### src/rtl/uart_pkg.sv
// Shared UART definitions: transmitter state encoding, line idle level
// and the frame-length helper used by both ends of the link.
package uart_pkg;

  typedef enum logic [2:0] {
    READY,
    START_BIT,
    TX_DATA,
    PARITY,
    STOP_BIT,
    TX_DONE
  } Tx_States;

  localparam logic IDLE_LEVEL = 1'b1;

  // Bit times per frame, including the trailing idle gap.
  function automatic int frame_bits(input int data_bits, input int parity_bit,
                                    input int stop_bits);
    return 1 + data_bits + parity_bit + stop_bits + 1;
  endfunction

endpackage

### src/rtl/uart_baud_tick.sv
// Bit-time divider: Bit_Tick marks the last cycle of each bit time, Pre_Tick the cycle before it.
// Held at zero while Clear is high so every frame starts on a fresh bit boundary.
module uart_baud_tick #(
  parameter int CLKS_PER_BIT = 1
) (
  input  logic Clk,
  input  logic Rst,
  input  logic Clear,
  output logic Bit_Tick,
  output logic Pre_Tick
);

  localparam int CW = (CLKS_PER_BIT > 1) ? $clog2(CLKS_PER_BIT) : 1;

  logic [CW-1:0] r_cnt;

  assign Bit_Tick = (r_cnt == CW'(CLKS_PER_BIT - 1));
  assign Pre_Tick = (CLKS_PER_BIT > 1) && (r_cnt == CW'(CLKS_PER_BIT - 2));

  always_ff @(posedge Clk or negedge Rst) begin
    if (!Rst) begin
      r_cnt <= '0;
    end else if (Clear || Bit_Tick) begin
      r_cnt <= '0;
    end else begin
      r_cnt <= r_cnt + CW'(1);
    end
  end

endmodule

### src/rtl/uart_tx_fsm.sv
// UART transmitter: start, data MSB first, optional even parity, stop bits, one idle bit.
// Start bit appears the cycle after acceptance; Tx_Ready only in Ready and gated by CTS.
module uart_tx_fsm
  import uart_pkg::*;
#(
  parameter int DATA_BITS    = 8,
  parameter int STOP_BITS    = 2,
  parameter int PARITY_BIT   = 1,
  parameter int CLKS_PER_BIT = 1
) (
  input  logic                 Clk,
  input  logic                 Rst,
  input  logic                 Tx_Valid,
  input  logic [DATA_BITS-1:0] Tx_Data_In,
  input  logic                 CTS,
  output logic                 Tx_Ready,
  output logic                 Tx_Out,
  output logic                 Tx_Busy,
  output logic                 Tx_Done_Out
);

  localparam int BW = $clog2(DATA_BITS) + 1;
  localparam int SW = $clog2(STOP_BITS) + 1;

  Tx_States             r_state;
  logic [DATA_BITS-1:0] r_shift;
  logic                 r_parity;
  logic [BW-1:0]        r_bit_cnt;
  logic [SW-1:0]        r_stop_cnt;
  logic                 w_tick;
  logic                 w_pre_tick;
  logic                 w_clear;

  assign w_clear  = (r_state == READY);
  assign Tx_Ready = w_clear && CTS && Rst;

  uart_baud_tick #(
    .CLKS_PER_BIT(CLKS_PER_BIT)
  ) u_baud (
    .Clk     (Clk),
    .Rst     (Rst),
    .Clear   (w_clear),
    .Bit_Tick(w_tick),
    .Pre_Tick(w_pre_tick)
  );

  always_ff @(posedge Clk or negedge Rst) begin
    if (!Rst) begin
      r_state     <= READY;
      r_shift     <= '0;
      r_parity    <= 1'b0;
      r_bit_cnt   <= '0;
      r_stop_cnt  <= '0;
      Tx_Out      <= IDLE_LEVEL;
      Tx_Busy     <= 1'b0;
      Tx_Done_Out <= 1'b0;
    end else begin
      case (r_state)
        READY: begin
          if (Tx_Valid && Tx_Ready) begin
            r_shift    <= Tx_Data_In;
            r_parity   <= ^Tx_Data_In;
            r_bit_cnt  <= '0;
            r_stop_cnt <= '0;
            Tx_Out     <= 1'b0;
            Tx_Busy    <= 1'b1;
            r_state    <= START_BIT;
          end
        end
        START_BIT: begin
          if (w_tick) begin
            Tx_Out  <= r_shift[DATA_BITS-1];
            r_shift <= r_shift << 1;
            r_state <= TX_DATA;
          end
        end
        TX_DATA: begin
          if (w_tick) begin
            if (r_bit_cnt == BW'(DATA_BITS - 1)) begin
              if (PARITY_BIT != 0) begin
                Tx_Out  <= r_parity;
                r_state <= PARITY;
              end else begin
                Tx_Out  <= IDLE_LEVEL;
                r_state <= STOP_BIT;
              end
            end else begin
              Tx_Out    <= r_shift[DATA_BITS-1];
              r_shift   <= r_shift << 1;
              r_bit_cnt <= r_bit_cnt + BW'(1);
            end
          end
        end
        PARITY: begin
          if (w_tick) begin
            Tx_Out  <= IDLE_LEVEL;
            r_state <= STOP_BIT;
          end
        end
        STOP_BIT: begin
          if (w_tick) begin
            if (r_stop_cnt == SW'(STOP_BITS - 1)) begin
              r_state <= TX_DONE;
              // A single-cycle bit time makes the first Tx_Done cycle also its last.
              Tx_Done_Out <= (CLKS_PER_BIT == 1);
            end else begin
              r_stop_cnt <= r_stop_cnt + SW'(1);
            end
          end
        end
        TX_DONE: begin
          if (w_tick) begin
            Tx_Busy     <= 1'b0;
            Tx_Done_Out <= 1'b0;
            r_state     <= READY;
          end else begin
            Tx_Done_Out <= w_pre_tick;
          end
        end
        default: begin
          r_state <= READY;
        end
      endcase
    end
  end

endmodule

### config.mk
export PLATFORM = asap7
export DESIGN_NAME = uart_tx_fsm
export DESIGN_NICKNAME = d
export VERILOG_FILES = /design/src/rtl/uart_pkg.sv /design/src/rtl/uart_baud_tick.sv /design/src/rtl/uart_tx_fsm.sv
export SDC_FILE = /design/constraint.sdc
export NUM_CORES = 1
export LEC_CHECK = 0
export BUFFER_PORTS_ARGS = -buffer_cell BUFx2_ASAP7_75t_R
export CAP_MARGIN = 20
export CORE_MARGIN = 1
export CORE_UTILIZATION = 25
export CORNER = BC
export DETAILED_ROUTE_END_ITERATION = 12
export GPL_TIMING_DRIVEN = 0
export PLACE_DENSITY = 0.4
export SYNTH_ARGS = -nofsm -noshare
export SYNTH_HDL_FRONTEND = slang
export SYNTH_HIERARCHICAL = 1
export SYNTH_MINIMUM_KEEP_SIZE = 0
export SYNTH_SLANG_ARGS = --single-unit
export TNS_END_PERCENT = 50
### constraint.sdc
# times in ps, capacitances in fF
create_clock -name Clk -period 480 [get_ports Clk]
set_input_delay 24 -clock Clk [delete_from_list [all_inputs] [get_ports Clk]]
set_output_delay 24 -clock Clk [all_outputs]
set_load 1 [all_outputs]
# Word-level counts from Yosys, hierarchy flattened
# Cells that the tools add are included.
[word_totals] output_inout_bits=4 inputBits=12 reg_bits=22
[op_classes] n_eq_ne=17 mux=35 n_addsub=3 n_reduce_logical=20 n_bitwise=1
[op_table] op="two-way mux 8 bit" count=4
[op_table] op="two-way mux 3 bit" count=8
[op_table] op="one-hot mux 8 bit (3 select lines)" count=1
[op_table] op="!= test 2 bit (second input constant)" count=10
[op_table] op="one-hot mux 3 bit (6 select lines)" count=1
[op_table] op="two-way mux 4 bit" count=3
[op_table] op="two-way mux 1 bit" count=10
[op_table] op="AND reduction 5 bit" count=2
[op_table] op="one-hot mux 4 bit (2 select lines)" count=1
[op_table] op="AND reduction 4 bit" count=2
[op_table] op="AND reduction 8 bit" count=1
[op_table] op="nonzero test 2 bit" count=4
[op_table] op="parity 8 bit" count=1
[op_table] op="equality test 3 x 2 -> 1 bit (second input constant)" count=2
[op_table] op="equality test 3 bit (second input constant)" count=2
[op_table] op="two-way mux 2 bit" count=3
[op_table] op="AND reduction 3 bit" count=2
[op_table] op="adder 4 x 1 -> 4 bit (second input constant)" count=1
[op_table] op="equality test 4 x 3 -> 1 bit (second input constant)" count=1
[op_table] op="one-hot mux 1 bit (2 select lines)" count=2
[op_table] op="one-hot mux 1 bit (4 select lines)" count=1
[op_table] op="one-hot mux 2 bit (2 select lines)" count=1
[op_table] op="nonzero test 4 bit" count=1
[op_table] op="equality test 3 x 1 -> 1 bit (second input constant)" count=1
[op_table] op="other kinds (9)" count=11

# Logic depth before layout (Yosys ltp)
# Gate-level depths: netlist of run 1.
[logic_depth] depth_word=6 depth_mapped=9 mapped_depth_nobuf=5

# Modules after synthesis
# Netlist of run 1, hierarchy kept.
[modules_own_cells] module="uart_tx_fsm" cells_per_inst=145 area_each_um2=20.193 instances=1 seq_area_each_um2=7.961
[modules_own_cells] module="uart_baud_tick" cells_per_inst=4 area_each_um2=0.233 instances=1 seq_area_each_um2=0.000

# Least setup slack after synthesis of run 1
# OpenSTA, ideal clock, no wires.
[synth_path] path_type="reg-to-reg" start="register r_state[1]" end="register r_shift[5]" required_time_ps=465.4 t_arrival_ps=185.3 stages_incl_launch_ff=8 setup_time_ps=14.6 path_buffers=2 setup_slack_ps=280.1 synth_period_minus_slack_ps=199.9 path_cell_list="DFFASRHQNx1 > BUFx2 > XOR2x2 > NAND2x1 > BUFx2 > NOR2x1 > AO21x1 > OA21x2"
[synth_between] elab_chain_cells=6
[synth_rtl] element="start, declared" line="uart_tx_fsm.sv:25" text="Tx_States r_state;"
[synth_rtl] element="start signal, assigned" line="uart_tx_fsm.sv:49" text="r_state <= READY;"
[synth_rtl] element="start signal, assigned" line="uart_tx_fsm.sv:67" text="r_state <= START_BIT;"
[synth_rtl] element="start signal, assigned" line="uart_tx_fsm.sv:74" text="r_state <= TX_DATA;"
[synth_rtl] element="zero test 3 bit" line="uart_tx_fsm.sv:34, uart_tx_fsm.sv:58"
[synth_rtl] element="logical AND 1 bit (2 in series)" line="uart_tx_fsm.sv:35" text="assign Tx_Ready = w_clear && CTS && Rst;"
[synth_rtl] element="logical AND 1 bit" line="uart_tx_fsm.sv:60" text="if (Tx_Valid && Tx_Ready) begin"
[synth_rtl] element="!= test 2 bit (no source line)"
[synth_rtl] element="AND reduction 5 bit (no source line)"
[synth_rtl] element="end signal, assigned" line="uart_tx_fsm.sv:61" text="r_shift <= Tx_Data_In;"
[synth_rtl] element="end signal, assigned" line="uart_tx_fsm.sv:73" text="r_shift <= r_shift << 1;"
[synth_rtl] element="end signal, assigned" line="uart_tx_fsm.sv:89" text="r_shift <= r_shift << 1;"
[synth_rtl] element="end, declared" line="uart_tx_fsm.sv:26" text="logic [DATA_BITS-1:0] r_shift;"
# Parallel ways exist; a longest one is shown, timed or not.
# A chain may end at the register's enable or synchronous reset.

# Worst setup path in the final report of run 1
# Ends and elaborated chain as after synthesis.

==> metrics.md, run 1 <==
| Metric | Value |
|---|---|
| Status | `finished, final reports clean` |
| Total core area | `79.9 µm²` |
| Die Area | `122 µm²` |
| Setup TNS | `0 ps` |
| First-pass GRT wire length | `640 µm` |
| Core Util, Final | `31.0%` |
| Crit-path slowest cell | `DFFASRHQNx1` |
| Row count | `33` |
| Compound-cell area share of the yosys netlist | `22.5%` |
| M3 usage | `8.11%` |
| Fin nets | `203` |
| Routed vias | `1,390` |
| Post-CTS resize count | `0` |
| Worst path most repeated cell | `BUFx2` |
| Die height | `11.0 µm` |
| Yosys warns | `33` |
| Tot GR Track Use | `4.06%` |
| Root Driver | `BUFx2` |
| Maximum VDD drop | `0.00248 V` |
| Cells after Synth | `149` |
| Maxcap violations | `0` |
| Worst Tran Pin Value | `78.1 ps` |
| Final Max Slew Viols | `0` |
| Count of final setup violators | `0` |
| Post-route insts no fill | `256` |
| Fraction of the mapped netlist area in adder cells | `0%` |
| Total wire length | `382 µm` |
| Die Span X | `11.0 µm` |
| Post-route ant nets | `0` |
| LEAKAGE | `0.0122 µW` |
| CP required | `503 ps` |
| Post-synthesis cell type count | `29` |
| Arrival time of the worst setup path | `244 ps` |
| Total setup buffers inserted after CTS | `0` |
| Fin crit share | `46.0%` |
| M2 GRT Util | `9.00%` |
| Post-DP HPWL | `288 µm` |
| Final hold violations | `0` |
| PortBufs | `15` |
| Simple-Gate Fraction of Synth Area | `23.0%` |
| Hold WS | `7.20 ps` |
| DR WL/cell | `1.49 µm` |
| Area Overhead vs Synth | `21.2%` |
| Worst setup SP type | `flip-flop` |
| Critical path type | `flip-flop to flip-flop` |
| Largest net degree at the start of global routing | `24` |
| M4 Usage GRT | `1.38%` |
| Largest fanout on the critical path | `10` |
| Gpl congestion | `0.519` |
| H-tree depth | `1` |
| CP Capture Type | `flip-flop` |
| Mapped cell area | `20.4 µm²` |
| Fillers | `404` |
| CTS Sinks | `21` |
| Post-Place Cells | `250` |
| Top Usage Layer GRT | `M2` |
| Initial DRC Count | `40` |
| Max frequency | `4530 MHz` |
| Remaining DRCs | `0` |
| CP peak stage delay | `54 ps` |
| Relative slew slack | `75.6%` |
| Final setup skew | `2.81 ps` |
| Main combinational cell family by area after synthesis | `simple AND/OR/NAND/NOR gates` |
| Register area share after synthesis | `39.0%` |
| N_diodes | `0` |
| Cell-by-cell trace of the critical path | `BUFx2, XOR2x2, NAND2x1, BUFx2, NOR2x1, AO21x1, OA21x2` |
| Total CTS buffers | `3` |
| Layout cell share with drive strength beyond 1 | `31.1%` |
| RSZ-0062 raised after global routing | `no` |
| #FFs+latches synth | `21` |
| Pwr dens | `17,600 nW/µm²` |
| Pwr Total | `437 µW` |
| Via density | `5.43` |
| XOR/XNOR share of the synthesized area | `6.28%` |
| Drt pass-1 iters | `3` |
| Final Critical Period | `221 ps` |
| Vias in the first global route | `1,391` |
| Hold crit path type | `input port to async pin` |
| IO Pins | `16` |
| CTS Hold Bufs | `2` |
| Clock Path Buffers | `2` |
| Gr ovfl total | `0` |
| Clock transition at the registers of the reported paths | `27 ps` |
| Initial Util | `25.6%` |
| CTS tree | `built` |
| Avg Inst Size Synth | `0.137 µm²` |
| Clock latency on the worst-skew pair | `35 ps` |
[worst paths after layout]
check | from | to | slack [ps] | cells after the start
worst min register to register | r_shift[0] | r_shift[0] | 42 | 1
max in group asynchronous | Rst | Tx_Out | 436 | 2
worst max register to register | r_state[1] | r_shift[5] | 259 | 7
min in group Clk | Tx_Data_In[0] | r_shift[0] | 12 | 4
worst min-delay path | Rst | r_bit_cnt[0] | 7 | 2
worst max-delay path | r_state[1] | r_shift[5] | 259 | 7
[cell families after synthesis]
group / Yosys count
and+or+nand+nor: 50
buffers and inverters: 23
xor gates and xnor gates: 8
DFF: 21
other: 3
AOI/OAI and AO/OA: 44
[metrics by stage]
stage | setup WS (ps) | area [µm²]
floorplan | 280 | 21.3
global placement | 253 | 24.3
detailed placement | 254 | 24.3
CTS | 260 | 24.8
global route | 251 | 24.8
finish | 259 | 24.8
[synthesized netlist by cell type]
cell type | instances | area [µm²]
BUFx2 | 8 | 0.583
NAND2x2 | 1 | 0.146
OR4x1 | 1 | 0.102
AOI22x1 | 1 | 0.146
AO32x1 | 1 | 0.117
NOR3x1 | 1 | 0.160
AND3x1 | 9 | 0.787
BUFx12f | 1 | 0.262
BUFx6f | 3 | 0.437
NAND3x1 | 1 | 0.160
TIELOx1 | 1 | 0.0437
OA211x2 | 2 | 0.233
OA21x2 | 13 | 1.33
AND5x1 | 1 | 0.117
AND3x2 | 1 | 0.102
NOR2x1 | 13 | 1.14
DFFASRHQNx1 | 21 | 7.96
INVx1 | 11 | 0.481
NAND2x1 | 14 | 1.22
TIEHIx1 | 2 | 0.0875
AOI21x1 | 4 | 0.467
AND4x1 | 2 | 0.204
OR5x1 | 1 | 0.117
XOR2x2 | 2 | 0.321
OAI21x1 | 5 | 0.583
OR3x1 | 5 | 0.437
AO211x2 | 1 | 0.233
AO21x1 | 17 | 1.49
XNOR2x2 | 6 | 0.962
[cell type report]
| class | count | area (µm²) | area share, % |
|---|---|---|---|
| Timing Repair Buffer | 17 | 1.24 | 5.01 |
| Buffer | 12 | 1.28 | 5.18 |
| Tap cell | 66 | 1.92 | 7.77 |
| Multi-Input combinational cell | 102 | 10.6 | 42.7 |
| Sequential cell | 21 | 7.96 | 32.2 |
| Tie cell | 23 | 1.01 | 4.06 |
| Clock buffer | 4 | 0.292 | 1.18 |
| Inverter | 11 | 0.481 | 1.94 |
[layout by cell type (no fill, tap or decap), types with 3 or more instances in the layout]
cell / Yosys / final
AND3x1: 9 / 9
TIEHIx1: 2 / 22
AOI21x1: 4 / 4
BUFx6f: 3 / 3
OAI21x1: 5 / 5
NAND2x1: 14 / 14
INVx1: 11 / 11
OA21x2: 13 / 13
NOR2x1: 13 / 13
AO21x1: 17 / 17
DFFASRHQNx1: 21 / 21
XNOR2x2: 6 / 6
OR3x1: 5 / 5
BUFx2: 8 / 29
[layer usage]
layer | part of all wire [%] | up-vias | wire length, µm
M6 | 0 | 0 | 0
M1 | - | 558 | -
M2 | 42 | 783 | 162
M4 | 7.1 | 7 | 27
M3 | 48 | 42 | 184
M7 | 0 | - | 0
M5 | 2.1 | 0 | 8
[critical path: cells and delay by family (launching register included)]
| family | cells | cell delay (ps) |
|---|---|---|
| flip-flops | 1 | 54 |
| XOR/XNOR | 1 | 31 |
| AND/OR/NAND/NOR | 2 | 29 |
| buffers and inverters | 2 | 62 |
| AO/OA/AOI/OAI | 2 | 29 |
[flip-flops by register name, summed over array words and instances, names as in the netlist]
signal	flops
Tx_Busy	1
Tx_Done_Out	1
Tx_Out	1
r_bit_cnt	4
r_parity	1
r_shift	8
r_state	3
r_stop_cnt	2
[where the power goes]
group / leakage [µW] / total, µW / internal, µW / switching [µW]
combinational: 0.00956 / 270 / 138 / 132
clock: 0.000174 / 32.3 / 11.2 / 21.1
sequential: 0.00243 / 134 / 108 / 26.4
total: 0.0122 / 437 / 257 / 180
Note: power is estimated with default switching activity, not from simulation.
==> run 2: changes to the inputs <==
==> constraint.sdc (replaced) <==
# times in ps, capacitances in fF
create_clock -name Clk -period 220 [get_ports Clk]
set_input_delay 11 -clock Clk [delete_from_list [all_inputs] [get_ports Clk]]
set_output_delay 11 -clock Clk [all_outputs]
set_load 1 [all_outputs]
==> run 2 against run 1 <==
Sequential share of layout area fell by 0.78 points. Count of clock-buffer cells in the layout did not move. Sequential power rose by 120%. First-iteration DRC count rose by 10%. Via count rose by 3.4%. Sequential cell count did not move. Critical path type unchanged.
==> metrics.md, run 2 (synthesis results as in run 1) <==
| Metric | Value |
|---|---|
| Status | `finished, final reports clean` |
| Clock power share | `7.4%` |
| Routed vias | `1,437` |
| Final hold violations | `0` |
| Logic pwr share | `62.2%` |
| Most frequent cells in the layout | `33 x BUFx2, 22 x TIEHIx1, 21 x DFFASRHQNx1` |
| Worst r2r path cells | `9` |
| Reg with most FFs | `r_shift` |
| Sw Ratio | `41.1%` |
| Fin nets | `210` |
| Drt pass-1 iters | `2` |
| Fillers | `414` |
| Placed inst area | `24.3 µm²` |
| Area Overhead vs Synth | `24.2%` |
| Post-DP HPWL | `288 µm` |
| Final setup skew | `2.56 ps` |
| Net Sw Power | `396 µW` |
| Row count | `33` |
| Post-Layout Inst Area | `25.4 µm²` |
| N_diodes | `0` |
| Clock transition at the registers of the reported paths | `27 ps` |
| CP required | `244 ps` |
| Final Critical Period | `212 ps` |
| Critical path type | `flip-flop to flip-flop` |
| Gr ovfl total | `0` |
| Maximum VDD drop | `0.00549 V` |
| Final Max Slew Viols | `0` |
| Arrival time of the worst setup path | `236 ps` |
| Die Span X | `11.0 µm` |
| CTS tree | `built` |
| Die Area | `122 µm²` |
| Maxcap violations | `0` |
| First-pass GRT wire length | `661 µm` |
| Vias in the first global route | `1,413` |
| Total CTS buffers | `3` |
| Total wire length | `390 µm` |
| Tot GR Track Use | `4.20%` |
| Die height | `11.0 µm` |
| Initial DRC Count | `44` |
| Commonest non-fill, non-tap cell in the layout | `BUFx2` |
| H-tree depth | `1` |
| LEAKAGE | `0.0127 µW` |
| Cell-internal power | `567 µW` |
| DR WL/cell | `1.48 µm` |
| Largest fanout on the critical path | `10` |
| Post-route ant nets | `0` |
| Pwr Total | `962 µW` |
| IO Pins | `16` |
| Max FFs per register | `8` |
| Clock latency on the worst-skew pair | `36 ps` |
| Top Registers | `r_shift (8), r_bit_cnt (4), r_state (3)` |
| Gpl congestion | `0.519` |
| Via density | `5.46` |
| Pwr dens | `37,900 nW/µm²` |
| Root Driver | `BUFx2` |
| Clock Path Buffers | `2` |
| RSZ-0062 raised after global routing | `no` |
| Count of final setup violators | `0` |
| Largest net degree at the start of global routing | `21` |
| Hold Path Depth | `3` |
| PortBufs | `15` |
| Setup TNS | `0 ps` |
| Layout cell share with drive strength beyond 1 | `34.0%` |
| Sequential share of power | `30.4%` |
| Total core area | `79.9 µm²` |
| Worst Tran Pin Value | `67.6 ps` |
| Worst setup SP type | `flip-flop` |
| Max frequency | `4710 MHz` |
| Remaining DRCs | `0` |
| CP Capture Type | `flip-flop` |
| Hold crit path type | `input port to flip-flop` |
| Initial Util | `25.6%` |
| CTS Sinks | `21` |
| Relative slew slack | `78.9%` |
| Fin crit share | `96.5%` |
## run 2: through the flow
| step | utilization, % | instances | hold slack (ps) | worst slack, ps |
|---|---|---|---|---|
| 2_1_floorplan | - | 169 | -14.8 | 20.1 |
| 3_3_place_gp | 30.4 | 250 | 25.5 | 3.71 |
| 3_5_place_dp | 30.4 | 250 | 25.2 | 4.25 |
| 4_1_cts | 31.6 | 262 | 1.25 | 1.60 |
| 5_1_grt | 31.8 | 263 | 0.921 | 1.77 |
| 6_report | 31.8 | 263 | 2.09 | 7.59 |
## run 2: power groups by stage
stage	clock (µW)	sequential, µW	combinational, µW
floorplan	0	292	527
global placement	0	298	588
detailed placement	0	298	591
CTS	73.6	293	601
global route	76.4	297	627
finish	71.1	292	599
## run 2: critical path, cell delays in order, from the launching register on
cell and delay [ps]:
DFFASRHQNx1 46, BUFx6f 16, AND3x1 20, BUFx6f 14, NAND2x2 11, OA211x2 31
BUFx6f 16, BUFx12f 16, NAND2x1 8, OA21x2 17
## run 2: routing by layer
| metal | GRT usage (%) | vias to the layer above | wire length (µm) |
|---|---|---|---|
| M1 | - | 572 | - |
| M2 | 9.03 | 814 | 160 |
| M3 | 8.70 | 44 | 196 |
| M4 | 1.38 | 7 | 25 |
| M5 | 1.26 | 0 | 8 |
| M6 | 0 | 0 | 0 |
| M7 | 0 | - | 0 |
## run 2: final timing paths
check | startpoint | slack, ps | endpoint
setup reg to reg | r_state[2] | 8 | r_shift[6]
min in group asynchronous | Rst | 11 | Tx_Out
hold reg to reg | r_shift[0] | 42 | r_shift[0]
hold / removal | Tx_Data_In[1] | 2 | r_shift[1]
max in group asynchronous | Rst | 172 | r_stop_cnt[0]
setup / recovery | r_state[2] | 8 | r_shift[6]
## run 2: cell type report
cell class / instances / area, µm² / area share [%]
buffer: 11 / 1.21 / 4.77
clock buffer: 4 / 0.292 / 1.15
inverter: 11 / 0.481 / 1.90
multi-input combinational: 102 / 10.6 / 41.9
sequential: 21 / 7.96 / 31.4
tap: 66 / 1.92 / 7.59
tie: 23 / 1.01 / 3.97
timing repair buffer: 25 / 1.87 / 7.36
## run 2: timing repair
action / 4_1_cts / 5_1_grt
hold endpoints to repair: 22 / 0
pin swaps: 0 / 1
resized for setup: 0 / 1
endpoints found under the setup margin: 1 / 2
hold buffers: 7 / 0
setup buffers: 1 / 2
==> run 3: changes to the inputs <==
--- a/config.mk
+++ b/config.mk
@@ -11,7 +11,6 @@
 export CORE_UTILIZATION = 25
 export CORNER = BC
 export DETAILED_ROUTE_END_ITERATION = 12
-export GPL_TIMING_DRIVEN = 0
 export PLACE_DENSITY = 0.4
 export SYNTH_ARGS = -nofsm -noshare
 export SYNTH_HDL_FRONTEND = slang
==> run 3 against run 2 <==
Final cell count decreased by 1.9%. Critical path depth fell by 5. Via count decreased by 0.35%. Sequential power rose by 3%. Sequential share of layout area rose by 0.70 points. Critical path type unchanged. Highest routed layer unchanged.
==> metrics.md, run 3 (synthesis results as in run 1) <==
| Metric | Value |
|---|---|
| Hold crit path type | `input port to flip-flop` |
| Total core area | `79.9 µm²` |
| First-pass GRT wire length | `642 µm` |
| Reg with most FFs | `r_shift` |
| Gr ovfl total | `0` |
| Largest fanout on the critical path | `16` |
| Gpl congestion | `0.537` |
| Post-route ant nets | `0` |
| Worst Hold Launch | `Tx_Data_In[1]` |
| Most frequent cells in the layout | `23 x BUFx2, 22 x TIEHIx1, 21 x DFFASRHQNx1` |
| IO Pins | `16` |
| Area Overhead vs Synth | `21.5%` |
| Remaining DRCs | `0` |
| Fillers | `401` |
| Critical path type | `flip-flop to flip-flop` |
| Total wire length | `379 µm` |
| Clock transition at the registers of the reported paths | `28 ps` |
| Routed vias | `1,432` |
| Largest net degree at the start of global routing | `23` |
| CTS Sinks | `21` |
| Arrival time of the worst setup path | `233 ps` |
| Initial DRC Count | `10` |
| Commonest non-fill, non-tap cell in the layout | `BUFx2` |
| Initial Util | `25.6%` |
| Register-to-register setup slack | `11 ps` |
| Pre-CTS WS | `15.4 ps` |
| Die height | `11.0 µm` |
| Maxcap violations | `0` |
| Top Registers | `r_shift (8), r_bit_cnt (4), r_state (3)` |
| Post-Layout Inst Area | `24.8 µm²` |
| Status | `finished, final reports clean` |
| Hold path endpoint | `r_shift[1]` |
| Critical R2R Capture | `r_shift[2]` |
| Final hold violations | `0` |
| Die Span X | `11.0 µm` |
| RSZ-0062 raised after global routing | `no` |
| H-tree depth | `1` |
| LEAKAGE | `0.0119 µW` |
| Total CTS buffers | `3` |
| Fin nets | `205` |
| Die Area | `122 µm²` |
| N_diodes | `0` |
| Count of final setup violators | `0` |
| Row count | `33` |
| Root Driver | `BUFx2` |
| Pwr dens | `38,800 nW/µm²` |
| Final Critical Period | `209 ps` |
| Clock latency on the worst-skew pair | `36 ps` |
| Final Max Slew Viols | `0` |
| Post-CTS resize count | `0` |
| PortBufs | `15` |
| Max frequency | `4780 MHz` |
| Setup TNS | `0 ps` |
| CTS tree | `built` |
| Placed inst area | `24.0 µm²` |
| Relative slew slack | `81.9%` |
| Hold WS | `1.80 ps` |
| Layout cell share with drive strength beyond 1 | `31.8%` |
| Total setup buffers inserted after CTS | `0` |
| PnR worst setup slack | `10.9 ps` |
| Vias in the first global route | `1,374` |
| Drt pass-1 iters | `3` |
| Tot GR Track Use | `4.12%` |
| Maximum VDD drop | `0.00602 V` |
| Via density | `5.55` |
| Max FFs per register | `8` |
| Post-DP HPWL | `292 µm` |
| CP required | `244 ps` |
| Worst r2r path cells | `4` |
| Clock Path Buffers | `2` |
| Launch point of the worst reg-to-reg path | `r_state[2]` |
| Fin crit share | `95.0%` |
| Worst setup SP type | `flip-flop` |
| DR WL/cell | `1.47 µm` |
| Final setup skew | `3.18 ps` |
| CP Capture Type | `flip-flop` |
| Hold Path Depth | `3` |
| Worst Tran Pin Value | `57.9 ps` |
-- run 3: worst max path at each step --
| stage | start | to | slack (ps) | cells past startpoint |
|---|---|---|---|---|
| finish | r_state[2] | r_shift[2] | 11 | 4 |
| global route | r_state[2] | r_shift[2] | 4 | 4 |
| CTS | r_state[2] | r_shift[6] | 12 | 4 |
| detailed placement | r_state[2] | r_shift[0] | 15 | 5 |
| global placement | r_state[2] | r_shift[3] | 19 | 4 |
| floorplan | r_state[1] | r_shift[5] | 20 | 7 |
-- run 3: per-stage QoR --
step                util, %  cells  power, µW
floorplan                 -    169        819
global placement       30.0    249        862
detailed placement     30.0    249        869
CTS                    31.0    257        968
global route           31.1    258       1010
finish                 31.1    258        962
-- run 3: power breakdown --
part	internal (µW)	switching (µW)	total [µW]
logic	286	277	563
clock network	49.4	47.8	97.2
registers	235	66.8	302
total	571	391	962
-- run 3: worst max-delay path, cell delays in order (launching register included) --
cell	delay, ps
DFFASRHQNx1	64
NAND2x1	30
AO211x2	31
OA211x2	44
OA21x2	25
-- run 3: cell type report --
type / count / area, µm² / area share [%]
repair buffers: 31 / 2.42 / 9.75
flip-flops and latches: 21 / 7.96 / 32.1
inverters: 11 / 0.481 / 1.94
clock buffers: 4 / 0.452 / 1.82
tie cells: 23 / 1.01 / 4.05
multi-input cells: 102 / 10.6 / 42.6
well taps: 66 / 1.92 / 7.76
-- run 3: layer usage --
metal  routed length [µm]  global-route usage (%)  share of wire, %
M7                      0                       0                 0
M6                      0                       0                 0
M5                      7                    1.06               1.8
M4                     28                    1.58               7.4
M3                    180                    7.94                47
M2                    162                    9.52                43
-- run 3: repair_timing --
item	CTS	global route
hold buffers	4	1
endpoints found under the hold margin	22	1
setup endpoints to repair	0	0
